<file path="src/rtl/led_status_pkg.sv">
// Shared types for the RGB status LED controller: channel states, colour
// constants and the state-to-colour mapping used by every channel.
package led_status_pkg;

    typedef enum logic [2:0] {
        IDLE     = 3'd0,
        ARMED    = 3'd1,
        DETECTED = 3'd2,
        PICKED   = 3'd3,
        DONE     = 3'd4
    } chan_state_e;

    // Colours are packed {r, g, b}.
    localparam logic [2:0] OFF   = 3'b000;
    localparam logic [2:0] RED   = 3'b100;
    localparam logic [2:0] GREEN = 3'b010;
    localparam logic [2:0] BLUE  = 3'b001;
    localparam logic [2:0] WHITE = 3'b111;

    function automatic logic [2:0] state_rgb(input chan_state_e st, input logic phase);
        logic [2:0] rgb;
        rgb = OFF;
        case (st)
            ARMED:    rgb = RED;
            DETECTED: rgb = BLUE;
            PICKED:   rgb = phase ? BLUE : OFF;
            DONE:     rgb = GREEN;
            default:  rgb = OFF;
        endcase
        return rgb;
    endfunction

endpackage

</file>
<file path="src/rtl/led_status_ctrl_chan.sv">
// Per-unit fault-progress FSM. Bot events only count while this unit owns
// the fault; dropping ownership freezes the state rather than rewinding it.
module led_chan_fsm
    import led_status_pkg::*;
(
    input  logic        clk,
    input  logic        rst,
    input  logic        unit_fault,
    input  logic        fault_detect,
    input  logic        block_picked,
    input  logic        object_drop,
    output chan_state_e state
);

    chan_state_e state_d;
    chan_state_e state_q;

    // One transition per cycle; object_drop outranks the other events.
    always_comb begin
        state_d = state_q;
        if (unit_fault) begin
            case (state_q)
                IDLE:     state_d = ARMED;
                ARMED:    if (object_drop)       state_d = DONE;
                          else if (fault_detect) state_d = DETECTED;
                DETECTED: if (object_drop)       state_d = DONE;
                          else if (block_picked) state_d = PICKED;
                PICKED:   if (object_drop)       state_d = DONE;
                default:  state_d = state_q;
            endcase
        end
    end

    always_ff @(posedge clk) begin
        if (rst) state_q <= IDLE;
        else     state_q <= state_d;
    end

    assign state = state_q;

endmodule

</file>
<file path="src/rtl/led_status_ctrl.sv">
// N-channel RGB status LED driver: per-unit channel colours with global
// run-complete green blink and retriggerable node white flash overlays.
module led_status_ctrl
    import led_status_pkg::*;
#(
    parameter int N_LEDS       = 3,
    parameter int BLINK_HALF   = 3125000,
    parameter int FLASH_CYCLES = 312500
) (
    input  logic              clk_3125KHz,
    input  logic              rst,
    input  logic [N_LEDS-1:0] unit_fault,
    input  logic              fault_detect,
    input  logic              block_picked,
    input  logic              object_drop,
    input  logic              node_flag,
    input  logic              run_complete,
    output logic [N_LEDS-1:0] led_r,
    output logic [N_LEDS-1:0] led_g,
    output logic [N_LEDS-1:0] led_b
);

    localparam int BW = (BLINK_HALF > 1) ? $clog2(BLINK_HALF) : 1;
    localparam int FW = $clog2(FLASH_CYCLES + 1);
    localparam logic [BW-1:0] BLINK_LAST = BW'(BLINK_HALF - 1);
    localparam logic [FW-1:0] FLASH_LOAD = FW'(FLASH_CYCLES);

    chan_state_e       chan_state [N_LEDS];
    logic [N_LEDS-1:0] chan_r, chan_g, chan_b;

    logic [BW-1:0]     blink_cnt_d, blink_cnt_q;
    logic              blink_phase_d, blink_phase_q;
    logic [FW-1:0]     flash_cnt_d, flash_cnt_q;
    logic              run_done_d, run_done_q;
    logic [N_LEDS-1:0] led_r_d, led_r_q;
    logic [N_LEDS-1:0] led_g_d, led_g_q;
    logic [N_LEDS-1:0] led_b_d, led_b_q;

    for (genvar i = 0; i < N_LEDS; i++) begin : g_chan
        logic [2:0] rgb;

        led_chan_fsm u_fsm (
            .clk          (clk_3125KHz),
            .rst          (rst),
            .unit_fault   (unit_fault[i]),
            .fault_detect (fault_detect),
            .block_picked (block_picked),
            .object_drop  (object_drop),
            .state        (chan_state[i])
        );

        assign rgb       = state_rgb(chan_state[i], blink_phase_q);
        assign chan_r[i] = rgb[2];
        assign chan_g[i] = rgb[1];
        assign chan_b[i] = rgb[0];
    end

    always_comb begin
        blink_cnt_d   = blink_cnt_q + BW'(1);
        blink_phase_d = blink_phase_q;
        if (blink_cnt_q == BLINK_LAST) begin
            blink_cnt_d   = '0;
            blink_phase_d = ~blink_phase_q;
        end

        // A retrigger simply reloads, stretching the flash.
        flash_cnt_d = flash_cnt_q;
        if (node_flag)               flash_cnt_d = FLASH_LOAD;
        else if (flash_cnt_q != '0)  flash_cnt_d = flash_cnt_q - FW'(1);

        run_done_d = run_done_q | run_complete;
    end

    // Output mux works from registered state, giving the one-cycle output lag.
    always_comb begin
        led_r_d = chan_r;
        led_g_d = chan_g;
        led_b_d = chan_b;
        if (run_done_q) begin
            led_r_d = '0;
            led_g_d = {N_LEDS{blink_phase_q}};
            led_b_d = '0;
        end else if (flash_cnt_q != '0) begin
            led_r_d = '1;
            led_g_d = '1;
            led_b_d = '1;
        end
    end

    always_ff @(posedge clk_3125KHz) begin
        if (rst) begin
            blink_cnt_q   <= '0;
            blink_phase_q <= 1'b0;
            flash_cnt_q   <= '0;
            run_done_q    <= 1'b0;
            led_r_q       <= '0;
            led_g_q       <= '0;
            led_b_q       <= '0;
        end else begin
            blink_cnt_q   <= blink_cnt_d;
            blink_phase_q <= blink_phase_d;
            flash_cnt_q   <= flash_cnt_d;
            run_done_q    <= run_done_d;
            led_r_q       <= led_r_d;
            led_g_q       <= led_g_d;
            led_b_q       <= led_b_d;
        end
    end

    assign led_r = led_r_q;
    assign led_g = led_g_q;
    assign led_b = led_b_q;

endmodule

</file>
<file path="config.mk">
export PLATFORM = ihp-sg13g2
export DESIGN_NAME = led_status_ctrl
export DESIGN_NICKNAME = d
export VERILOG_FILES = /design/src/rtl/led_status_pkg.sv /design/src/rtl/led_status_ctrl_chan.sv /design/src/rtl/led_status_ctrl.sv
export SDC_FILE = /design/constraint.sdc
export NUM_CORES = 1
export LEC_CHECK = 0
export BUFFER_PORTS_ARGS = -buffer_cell sg13g2_buf_1
export CAP_MARGIN = 0
export CELL_PAD_IN_SITES_DETAIL_PLACEMENT = 0
export CELL_PAD_IN_SITES_GLOBAL_PLACEMENT = 1
export CORE_AREA = 18 18 120 123
export CTS_BUF_LIST = sg13g2_buf_8
export CTS_CLUSTER_DIAMETER = 80
export DETAILED_ROUTE_END_ITERATION = 16
export DIE_AREA = 0 0 138 141
export HOLD_SLACK_MARGIN = 0.03
export MAX_ROUTING_LAYER = Metal4
export PLACE_DENSITY_LB_ADDON = 0.3
export SLEW_MARGIN = 40
export SYNTH_ARGS = -nofsm -noshare
export SYNTH_HDL_FRONTEND = slang
export SYNTH_SLANG_ARGS = --single-unit
</file>
<file path="constraint.sdc">
create_clock -name clk_3125KHz -period 2.7 [get_ports clk_3125KHz]
set_input_delay 0.27 -clock clk_3125KHz [delete_from_list [all_inputs] [get_ports clk_3125KHz]]
set_output_delay 0.27 -clock clk_3125KHz [all_outputs]
set_load 0.05 [all_outputs]
</file>
==> metrics.txt, run 1 <==
sinks on the clock net=61; Chip Width=around 140 um; maximum VDD drop=0.00309 V; Synth-to-Final Area Change=17.3%; combinational fraction of design power=0.059; Post-Syn Area per Cell=between 15 and 20 um^2; initial core utilization=0.521; total standard cell area after synthesis=5410 um^2; footprint of the multi-input gates=approximately 2200 um^2; Port-buffer cells=18; initial antenna violation count=0; required arrival time at the worst endpoint=2800 ps; highest achievable clock rate=698 MHz; Worst Clk Skew=5.43 ps; per-cell via count in the routed design=5.42; startpoint type of the worst setup path=flip-flop; cell with the biggest individual delay on the critical path=sg13g2_nand3_1; setup repair after global routing missed its margin=false; pin count of the biggest net entering global routing=17; Post-Route WL=7610 um; relative contribution of sequential cells to total power=0.607; Setup violations, final=0; hold bufs inserted after CTS=0; Endpoint, Worst Hold=run_done_q; routed via count=2,221; Max transition margin=0.868; failing checks=fanout limit; Synth top area share=0.552; leading area contributor after synthesis=sg13g2_dfrbpq_1; net switching power figure=approximately 350 uW; share of the cycle needed by the critical path after routing=0.530; number of clock buffers inserted by TritonCTS=17; Reg-to-Reg End=flash_cnt_q[5]; switching portion of total power=0.165; Hold Crit Depth=3; WS Path Type=reg -> reg; final worst path period need=1430 ps; fill cell count=548; result of the run=complete, but fails checks; Post-Place Worst Slack=about 1300 ps; hold_sp=run_complete; endpoint class of the critical path=flip-flop; pins over their fanout limit=1; hold violation total from the final report=0; level count of the clock H-tree=4; via count of the first global-routing pass=around 2,300; number of max-cap violations=0; global-route wire length before repair=between 10,000 and 15,000 um; Register Area=between 2000 and 3000 um^2; area inside the core boundary=10,400 um^2; routed wirelength normalized by instance count=about 19 um; count of nets left with antenna violations after detail routing=0; number of well taps=0; final slew viol count=0; placed wire-length estimate=5730 um; diode insertion count for antenna repair=0; buffer depth of the longest clock path=2; leading cell types by count after synthesis=sg13g2_dfrbpq_1 (61), sg13g2_nor2_1 (44), sg13g2_a21oi_1 (34); Warnings, synthesis=1; number of DRC markers in iteration 0=140; vertical die dimension=141 um; most instantiated flip-flop cell in the synthesis netlist=sg13g2_dfrbpq_1; Hold Path Class=in -> reg; final weighted congestion in routability-driven placement=around 0.57; post-synthesis sequential area ratio=0.552; total congestion overflow after global routing=0; setup tns final=0 ps; worst slew pin tran=330 ps; clock slew at the register clock pins of the worst setup and hold paths=~30 ps; list of cells traversed by the critical path=nor4_1, nand3_1, nor2_2, buf_1, or4_1, a21oi_1; Post-layout nets=419; maximum fanout encountered on the critical timing path=8; CTS tree=done; Area contributors post-synth=sg13g2_dfrbpq_1 (55%), sg13g2_nor2_1 (5.9%), sg13g2_a21oi_1 (5.7%); clock share of power=0.335; later-pin clock latency in the skew report=around 220 ps; cell with the most instances after synthesis=sg13g2_dfrbpq_1; Final Total Pwr=2120 uW; all-layer global routing usage=0.0820; data arrival time of the worst path=1530 ps; number of unique standard cell types used by synthesis=30; die area=about 20,000 um^2; beginning of the worst register-to-register path=flash_cnt_q[13]; leak pwr=about 0.28 uW; final routed DRC violation total=0; worst-case setup margin in the final layout=approximately 1300 ps; io pins=19; post-CTS setup buffer count=0; clock root buffer master=sg13g2_buf_8; post-synthesis sequential element count=61; CTS-repair resized insts=0; power density over cell area=around 330 nW/um^2; DRT Pass-1 Iters=4; worst setup slack for register-to-register paths=roughly 1300 ps; number of cells on the worst reg-to-reg path=6; internal power=around 1800 uW; share of final-layout standard cells stronger than drive strength 1=0.0585; critical path's largest stage delay=around 350 ps; number of cells produced by synthesis=313; Core Rows=27
## sequential cells by signal (all words and copies together), names as in the netlist
name	cells
g_chan.u_fsm.state	9
run_done_q	1
flash_cnt_q	19
led_g	3
led_r	3
blink_phase_q	1
led_b	3
blink_cnt_q	22
## layout make-up
class | count | share of cell area
clock buffers | 17 | 0.0631
clock inverters | 3 | 0.00257
inverters | 14 | 0.0120
multi-input cells | 226 | 0.350
flip-flops and latches | 61 | 0.471
tie cells | 61 | 0.0697
repair buffers | 28 | 0.0320
## worst max path at each step
stage	to	start	depth (start not counted)
finish	flash_cnt_q[5]	flash_cnt_q[13]	6
global route	flash_cnt_q[5]	flash_cnt_q[13]	6
CTS	flash_cnt_q[5]	flash_cnt_q[13]	6
detailed placement	flash_cnt_q[5]	flash_cnt_q[13]	6
global placement	flash_cnt_q[5]	flash_cnt_q[13]	6
floorplan	flash_cnt_q[14]	flash_cnt_q[0]	5
## metrics by stage
step            util  instance area (um^2)  hold WS, ps  cells
2_1_floorplan      -                  5850          279    373
3_3_place_gp   0.571                  5930          303    390
3_5_place_dp   0.571                  5930          308    390
4_1_cts        0.611                  6350          225    410
5_1_grt        0.611                  6350          235    410
6_report       0.611                  6350          228    410
## routing by layer
| layer | wire length, um | part of all wire | vias to the layer above | track usage |
|---|---|---|---|---|
| Metal1 | - | - | 1252 | - |
| Metal2 | 4250 | 0.56 | 959 | 0.150 |
| Metal3 | 3340 | 0.44 | 10 | 0.0918 |
| Metal4 | 17 | 0.0022 | 0 | 0 |
| Metal5 | 0 | 0 | - | - |
## worst max-delay path: cells and delay by family, from the launching register on
kind | cells | cell delay [ps]
AOI/OAI and AO/OA | 1 | 60
buffers and inverters | 1 | 190
DFF | 1 | 210
and+or+nand+nor | 4 | 860
## power groups by stage
stage | combinational (uW) | clock, uW | sequential [uW]
after floorplan | 83.9 | 0 | 1310
after global routing | 141 | 766 | 1290
after detailed placement | 123 | 0 | 1300
final | 124 | 710 | 1290
after CTS | 124 | 726 | 1290
after global placement | 123 | 0 | 1300
## cells by family after synthesis
group | after synthesis | share of synthesized area
DFF | 61 | 0.552
other | 1 | 0.00134
xor gates and xnor gates | 24 | 0.0644
and+or+nand+nor | 147 | 0.252
AOI/OAI and AO/OA | 55 | 0.0942
buffers and inverters | 25 | 0.0359
## cells in the final DEF (no fill, tap or decap), drive strengths merged
cell type,synthesis,layout
dfrbpq,61,61
tiehi,1,61
nor2,45,45
buf,11,45
a21oi,34,34
o21ai,19,19
inv,14,17
nand2,17,17
xnor2,16,16
nand3,15,15
nand2b,12,12
nor3,9,9
nor4,9,9
nor2b,8,8
xor2,8,8
or2,7,7
nand4,6,6
or4,4,4
or3,4,4
and3,4,4
nand3b,3,3
and2,3,3
a221oi,2,2
and4,1,1
Power figures use the tool's default switching activity.
==> inputs of run 2 (changes only) <==
CORE_AREA = 18 18 129 132   (was 18 18 120 123)
DIE_AREA = 0 0 147 150   (was 0 0 138 141)
clock period = 1.2 ns   (was 2.7 ns; I/O delays follow)
==> metrics.txt, run 2 (synthesis gave the netlist of run 1 again) <==
result of the run=complete, but fails checks (unchanged); failing checks=fanout limit (unchanged); hold bufs inserted after CTS=0 (unchanged); buffer depth of the longest clock path=2 (unchanged); total length of routed Metal3 wires=3370 um (was 3340 um); required arrival time at the worst endpoint=1300 ps (was 2800 ps); routed via count=2,304 (was 2,221); Port-buffer cells=18 (unchanged); Post-layout nets=450 (was 419); worst setup slack for register-to-register paths=70 ps (was 1270 ps); count of nets left with antenna violations after detail routing=0 (unchanged); io pins=19 (unchanged); routed wirelength normalized by instance count=17.9 um (was 18.6 um); maximum fanout encountered on the critical timing path=6 (was 8); initial core utilization=0.447 (was 0.521); level count of the clock H-tree=4 (unchanged); beginning of the worst register-to-register path=flash_cnt_q[5] (was flash_cnt_q[13]); Post-Route WL=7900 um (was 7610 um); Synth-to-Final Area Change=24.1% (was 17.3%); DRT Pass-1 Iters=4 (unchanged); initial antenna violation count=0 (unchanged); critical path endpoint=flash_cnt_q[11] (was flash_cnt_q[5]); commonest non-fill, non-tap cell in the layout=sg13g2_tiehi; post-placement cell area=6100 um^2 (was 5930 um^2); Setup violations, final=0 (unchanged); detailed-routing wirelength on Metal2=4480 um (was 4250 um); number of max-cap violations=0 (unchanged); final routed DRC violation total=0 (unchanged); final weighted congestion in routability-driven placement=0.533 (was 0.575); Max transition margin=0.889 (was 0.868); leak pwr=0.363 uW (was 0.277 uW); worst slew pin tran=278 ps (was 330 ps); number of clock buffers inserted by TritonCTS=17 (unchanged); later-pin clock latency in the skew report=220 ps (about the same); clock root buffer master=sg13g2_buf_8 (unchanged); launching element of the worst setup path=flash_cnt_q[5] (was flash_cnt_q[13]); all-layer global routing usage=0.0745 (was 0.0820); Worst Clk Skew=2.59 ps (was 5.43 ps); share of final-layout standard cells stronger than drive strength 1=0.104 (was 0.0585); Hold Crit Depth=3 (unchanged); highest achievable clock rate=887 MHz (was 698 MHz); hold violation total from the final report=0 (unchanged); Metal4 Wirelength=52 um (was 17 um); per-cell via count in the routed design=5.22 (was 5.42); die area=22,100 um^2 (was 19,500 um^2); Reg-to-Reg End=flash_cnt_q[11] (was flash_cnt_q[5]); most frequent cells in the layout=sg13g2_tiehi (61), sg13g2_dfrbpq_1 (57), sg13g2_buf_1 (49) (was sg13g2_dfrbpq_1 (61), sg13g2_tiehi (61), sg13g2_nor2_1 (44)); CTS tree=done (unchanged); Largest register FFs=22 (unchanged); maximum VDD drop=0.00704 V (was 0.00309 V); via count of the first global-routing pass=2,369 (was 2,275); number of DRC markers in iteration 0=85 (was 140); register bank with the most flops=blink_cnt_q (unchanged); pin count of the biggest net entering global routing=17 (unchanged); placed wire-length estimate=5850 um (was 5730 um); final slew viol count=0 (unchanged); pins over their fanout limit=1 (unchanged); final cell area excluding filler cells=6720 um^2 (was 6350 um^2); final standard cell utilization of the core=0.555 (was 0.611); number of well taps=0 (unchanged); share of the cycle needed by the critical path after routing=0.939 (was 0.530); diode insertion count for antenna repair=0 (unchanged); number of cells on the worst reg-to-reg path=6 (unchanged); Hold Path Class=in -> reg (unchanged); WS Path Type=reg -> reg (unchanged); vertical die dimension=150 um (was 141 um); final worst path period need=1130 ps (was 1430 ps); area inside the core boundary=12,100 um^2 (was 10,400 um^2); clock slew at the register clock pins of the worst setup and hold paths=30 ps (about the same); setup repair after global routing missed its margin=true (was false); Core Rows=29 (was 27); total congestion overflow after global routing=0 (unchanged); endpoint class of the critical path=flip-flop (unchanged); global-route wire length before repair=13,200 um (was 12,800 um); sinks on the clock net=61 (unchanged); data arrival time of the worst path=1230 ps (was 1530 ps); power density over cell area=716 nW/um^2 (was 334 nW/um^2); Chip Width=147 um (was 138 um); Final Total Pwr=4810 uW (was 2120 uW); startpoint type of the worst setup path=flip-flop (unchanged)
==> run 2: worst min path at each step <==
stage                      endpoint       startpoint
floorplan                run_done_q     run_complete
global placement    flash_cnt_q[15]  flash_cnt_q[15]
detailed placement  flash_cnt_q[15]  flash_cnt_q[15]
CTS                      run_done_q     run_complete
global route             run_done_q     run_complete
finish                   run_done_q     run_complete
==> run 2: per-layer routing <==
layer / part of all wire / vias up / GRT usage
Metal1: - / 1314 / -
Metal2: 0.57 / 969 / 0.139
Metal3: 0.43 / 21 / 0.0818
Metal4: 0.0066 / 0 / 0
Metal5: 0 / - / -
==> run 2: worst max-delay path, cell delays in order (launching register included) <==
cell	delay (ps)
sg13g2_dfrbpq_1	200
sg13g2_nor4_2	200
sg13g2_and3_2	220
sg13g2_nand3b_1	130
sg13g2_buf_1	110
sg13g2_o21ai_1	90
sg13g2_a21oi_1	70
==> run 2: final cells by class <==
| class | count | area [um^2] |
|---|---|---|
| clock buffers | 17 | 401 |
| clock inverters | 3 | 16.3 |
| tie cells | 61 | 443 |
| flip-flops and latches | 61 | 3000 |
| multi-input cells | 226 | 2290 |
| inverters | 14 | 76.2 |
| repair buffers | 59 | 497 |
| fillers | 693 | 5380 |
==> run 2: repair_timing <==
item | 4_1_cts | 5_1_grt
gates resized for setup | 0 | 21
endpoints found under the setup margin | 0 | 35
setup buffers | 0 | 11
==> run 2: metrics by stage <==
| stage | TNS, ps | setup slack [ps] | hold WS, ps | instances |
|---|---|---|---|---|
| 4_1_cts | 0 | 3.94 | 74.6 | 430 |
| 2_1_floorplan | 0 | 109 | 228 | 373 |
| 5_1_grt | -34.0 | -12.1 | 84.7 | 441 |
| 6_report | 0 | 72.8 | 82.6 | 441 |
| 3_3_place_gp | 0 | 39.1 | 298 | 410 |
| 3_5_place_dp | 0 | 19.7 | 305 | 410 |
==> run 2: report_power, final <==
group          switching [uW]  internal [uW]  total (uW)
sequential               39.4           2850        2890
combinational             194            125         319
clock                     564           1030        1600
total                     798           4010        4810
==> inputs of run 3 (changes only) <==
CORE_AREA = 18 18 130 133   (was 18 18 129 132)
DIE_AREA = 0 0 148 151   (was 0 0 147 150)
SETUP_SLACK_MARGIN = 0.02   (was not set)
SYNTH_HIERARCHICAL = 1   (was not set)
==> metrics.txt, run 3 <==
number of cells produced by synthesis=324 (was 313); Post-layout nets=472 (was 450); startpoint type of the worst setup path=flip-flop (unchanged); io pins=19 (unchanged); Hold Path Class=in -> reg (unchanged); critical path's largest stage delay=200 ps (was 220 ps); worst-case setup margin in the final layout=53.8 ps (was 72.8 ps); hold_sp=run_complete (unchanged); routed wirelength normalized by instance count=18.2 um (was 17.9 um); per-cell via count in the routed design=5.25 (was 5.22); die area=22,300 um^2 (was 22,100 um^2); most instantiated flip-flop cell in the synthesis netlist=sg13g2_dfrbpq_1 (unchanged); Largest register FFs=22 (unchanged); Post-Route WL=8420 um (was 7900 um); routed via count=2,429 (was 2,304); final routed DRC violation total=0 (unchanged); number of cells on the worst reg-to-reg path=6 (unchanged); Setup violations, final=0 (unchanged); beginning of the worst register-to-register path=flash_cnt_q[1] (was flash_cnt_q[5]); Warnings, synthesis=6 (was 1); Synth-to-Final Area Change=24.8% (was 24.1%); worst slack on hold paths=65.6 ps (was 82.6 ps); Reg-to-Reg End=flash_cnt_q[6] (was flash_cnt_q[11]); highest achievable clock rate=872 MHz (was 887 MHz); initial core utilization=0.438 (was 0.447); via count of the first global-routing pass=2,449 (was 2,369); list of cells traversed by the critical path=nor4_2, buf_2, nor2b_2, nor2b_2, mux2_1, nor2b_1 (was nor4_2, and3_2, nand3b_1, buf_1, o21ai_1, a21oi_1); endpoint class of the critical path=flip-flop (unchanged); Max transition margin=0.911 (was 0.889); number of well taps=0 (unchanged); cell with the biggest individual delay on the critical path=sg13g2_nor4_2 (was sg13g2_and3_2); Endpoint, Worst Hold=run_done_q (unchanged); hold bufs inserted after CTS=0 (unchanged); hold violation total from the final report=0 (unchanged); register bank with the most flops=blink_cnt_q (unchanged); Area contributors post-synth=sg13g2_dfrbpq_1 (54%), sg13g2_nor2_1 (6.2%), sg13g2_a21oi_1 (4.9%) (was sg13g2_dfrbpq_1 (55%), sg13g2_nor2_1 (5.9%), sg13g2_a21oi_1 (5.7%)); worst slew pin tran=224 ps (was 278 ps); fraction of the mapped netlist area in compound gates=0.103 (was 0.0942); number of DRC markers in iteration 0=95 (was 85); final slew viol count=0 (unchanged); count of nets left with antenna violations after detail routing=0 (unchanged); Worst Clk Skew=3.12 ps (was 2.59 ps); area inside the core boundary=12,600 um^2 (was 12,100 um^2); setup tns final=0 ps (unchanged); maximum VDD drop=0.00611 V (was 0.00704 V); commonest non-fill, non-tap cell in the layout=sg13g2_tiehi (unchanged); Hold Crit Depth=3 (unchanged); placed wire-length estimate=6270 um (was 5850 um); data arrival time of the worst path=1250 ps (was 1230 ps); leak pwr=0.388 uW (was 0.363 uW); main combinational cell family by area after synthesis=simple AND/OR/NAND/NOR gates (unchanged); pins over their fanout limit=1 (unchanged); total congestion overflow after global routing=0 (unchanged); share of the cycle needed by the critical path after routing=0.955 (was 0.939); Final Total Pwr=4860 uW (was 4810 uW); setup repair after global routing missed its margin=true (unchanged); global-route wire length before repair=13,800 um (was 13,200 um); Post-Syn Area per Cell=17.1 um^2 (was 17.3 um^2); total standard cell area after synthesis=5540 um^2 (was 5410 um^2); post-synthesis sequential element count=61 (unchanged); pin count of the biggest net entering global routing=17 (unchanged); critical path's most frequent cell=sg13g2_nor2b_2; cell with the most instances after synthesis=sg13g2_dfrbpq_1 (unchanged); clock root buffer master=sg13g2_buf_8 (unchanged); final worst path period need=1150 ps (was 1130 ps); share of synthesized area spent on multiplexers=0.00656 (was 0); fraction of the mapped netlist area in simple logic gates=0.264 (was 0.252); all-layer global routing usage=0.0778 (was 0.0745); DRT Pass-1 Iters=4 (unchanged); share of the synthesized netlist area taken by xor and xnor gates=0.0603 (was 0.0644); final weighted congestion in routability-driven placement=0.533 (unchanged); level count of the clock H-tree=4 (unchanged); Core Rows=30 (was 29); clock slew at the register clock pins of the worst setup and hold paths=30 ps (about the same); power density over cell area=703 nW/um^2 (was 716 nW/um^2); sinks on the clock net=61 (unchanged); diode insertion count for antenna repair=0 (unchanged); later-pin clock latency in the skew report=220 ps (about the same); failing checks=fanout limit (unchanged); maximum fanout encountered on the critical timing path=4 (was 6); post-synthesis sequential area ratio=0.540 (was 0.552); required arrival time at the worst endpoint=1310 ps (was 1300 ps); WS Path Type=reg -> reg (unchanged); leading area contributor after synthesis=sg13g2_dfrbpq_1 (unchanged); number of unique standard cell types used by synthesis=32 (was 30); Chip Width=148 um (was 147 um); worst setup slack for register-to-register paths=50 ps (was 70 ps); launching element of the worst setup path=flash_cnt_q[1] (was flash_cnt_q[5]); vertical die dimension=151 um (was 150 um); buffer depth of the longest clock path=2 (unchanged); leading cell types by count after synthesis=sg13g2_dfrbpq_1 (61), sg13g2_nor2_1 (47), sg13g2_a21oi_1 (30) (was sg13g2_dfrbpq_1 (61), sg13g2_nor2_1 (44), sg13g2_a21oi_1 (34)); result of the run=complete, but fails checks (unchanged); CTS tree=done (unchanged); Post-Place Worst Slack=-22.6 ps (was 19.7 ps); number of clock buffers inserted by TritonCTS=17 (unchanged); Synth top area share=0.540 (was 0.552); share of final-layout standard cells stronger than drive strength 1=0.119 (was 0.104); most frequent cells in the layout=sg13g2_tiehi (61), sg13g2_buf_1 (56), sg13g2_dfrbpq_1 (52) (was sg13g2_tiehi (61), sg13g2_dfrbpq_1 (57), sg13g2_buf_1 (49)); initial antenna violation count=0 (unchanged); Port-buffer cells=18 (unchanged); number of max-cap violations=0 (unchanged)
-- run 3: cell count changes in the layout (fill, tap and decap cells not counted), sizes merged, moves of 3 or more --
cell,before,now
nor2b,8,18
a221oi,2,7
xor2,8,13
nor2,45,48
xnor2,16,10
nor3,9,6
nand2,17,23
a21oi,34,30
or4,4,1
buf,76,85
nor4,9,6
nand2b,12,7
-- run 3: logic make-up after synthesis --
family                 after synthesis
other                                4
XOR/XNOR                            23
AND/OR/NAND/NOR                    157
buffers and inverters               19
flip-flops                          61
AO/OA/AOI/OAI                       58
multiplexers                         2
-- run 3: worst max path at each step --
stage                            to  slack (ps)  cells after the start
finish               flash_cnt_q[6]          50                      6
global placement    flash_cnt_q[17]         -10                      5
global route        blink_cnt_q[20]         -10                      7
detailed placement  flash_cnt_q[17]         -20                      5
CTS                 flash_cnt_q[17]          20                      5
floorplan           flash_cnt_q[17]         110                      5
-- run 3: layout make-up --
| type | instances | area, um^2 |
|---|---|---|
| clock buffers | 17 | 401 |
| inverters | 13 | 70.8 |
| flip-flops and latches | 61 | 3000 |
| tie cells | 61 | 443 |
| fillers | 717 | 5720 |
| multi-input cells | 240 | 2420 |
| repair buffers | 68 | 550 |
| clock inverters | 3 | 16.3 |
-- run 3: worst max-delay path, delay by kind of cell, from the launching register on --
| kind | cells | cell delay, ps |
|---|---|---|
| muxes | 1 | 160 |
| and+or+nand+nor | 4 | 530 |
| DFF | 1 | 190 |
| buffers and inverters | 1 | 140 |
-- run 3: where the power goes --
| part | internal, uW | switching (uW) | total (uW) |
|---|---|---|---|
| clock | 1030 | 574 | 1610 |
| sequential | 2850 | 45.3 | 2900 |
| combinational | 141 | 210 | 351 |
-- run 3: per-layer routing --
layer | share of wire | global-route usage | up-vias | wire length [um]
Metal1 | - | - | 1382 | -
Metal2 | 0.58 | 0.147 | 1022 | 4860
Metal3 | 0.41 | 0.0839 | 25 | 3410
Metal4 | 0.018 | 0.000640 | 0 | 152
Metal5 | 0 | - | - | 0
-- run 3: through the flow --
stage,instance area (um^2),util,cells
2_1_floorplan,5950,-,381
3_3_place_gp,6340,0.502,429
3_5_place_dp,6340,0.502,429
4_1_cts,6770,0.536,449
5_1_grt,6910,0.547,463
6_report,6910,0.547,463
-- run 3: repair_timing --
action / CTS / global route
pin swaps: 2 / 14
gates cloned: 0 / 0
setup buffers: 0 / 15
endpoints found under the hold margin: 0 / 0
gates resized for setup: 2 / 14
setup endpoints to repair: 6 / 35
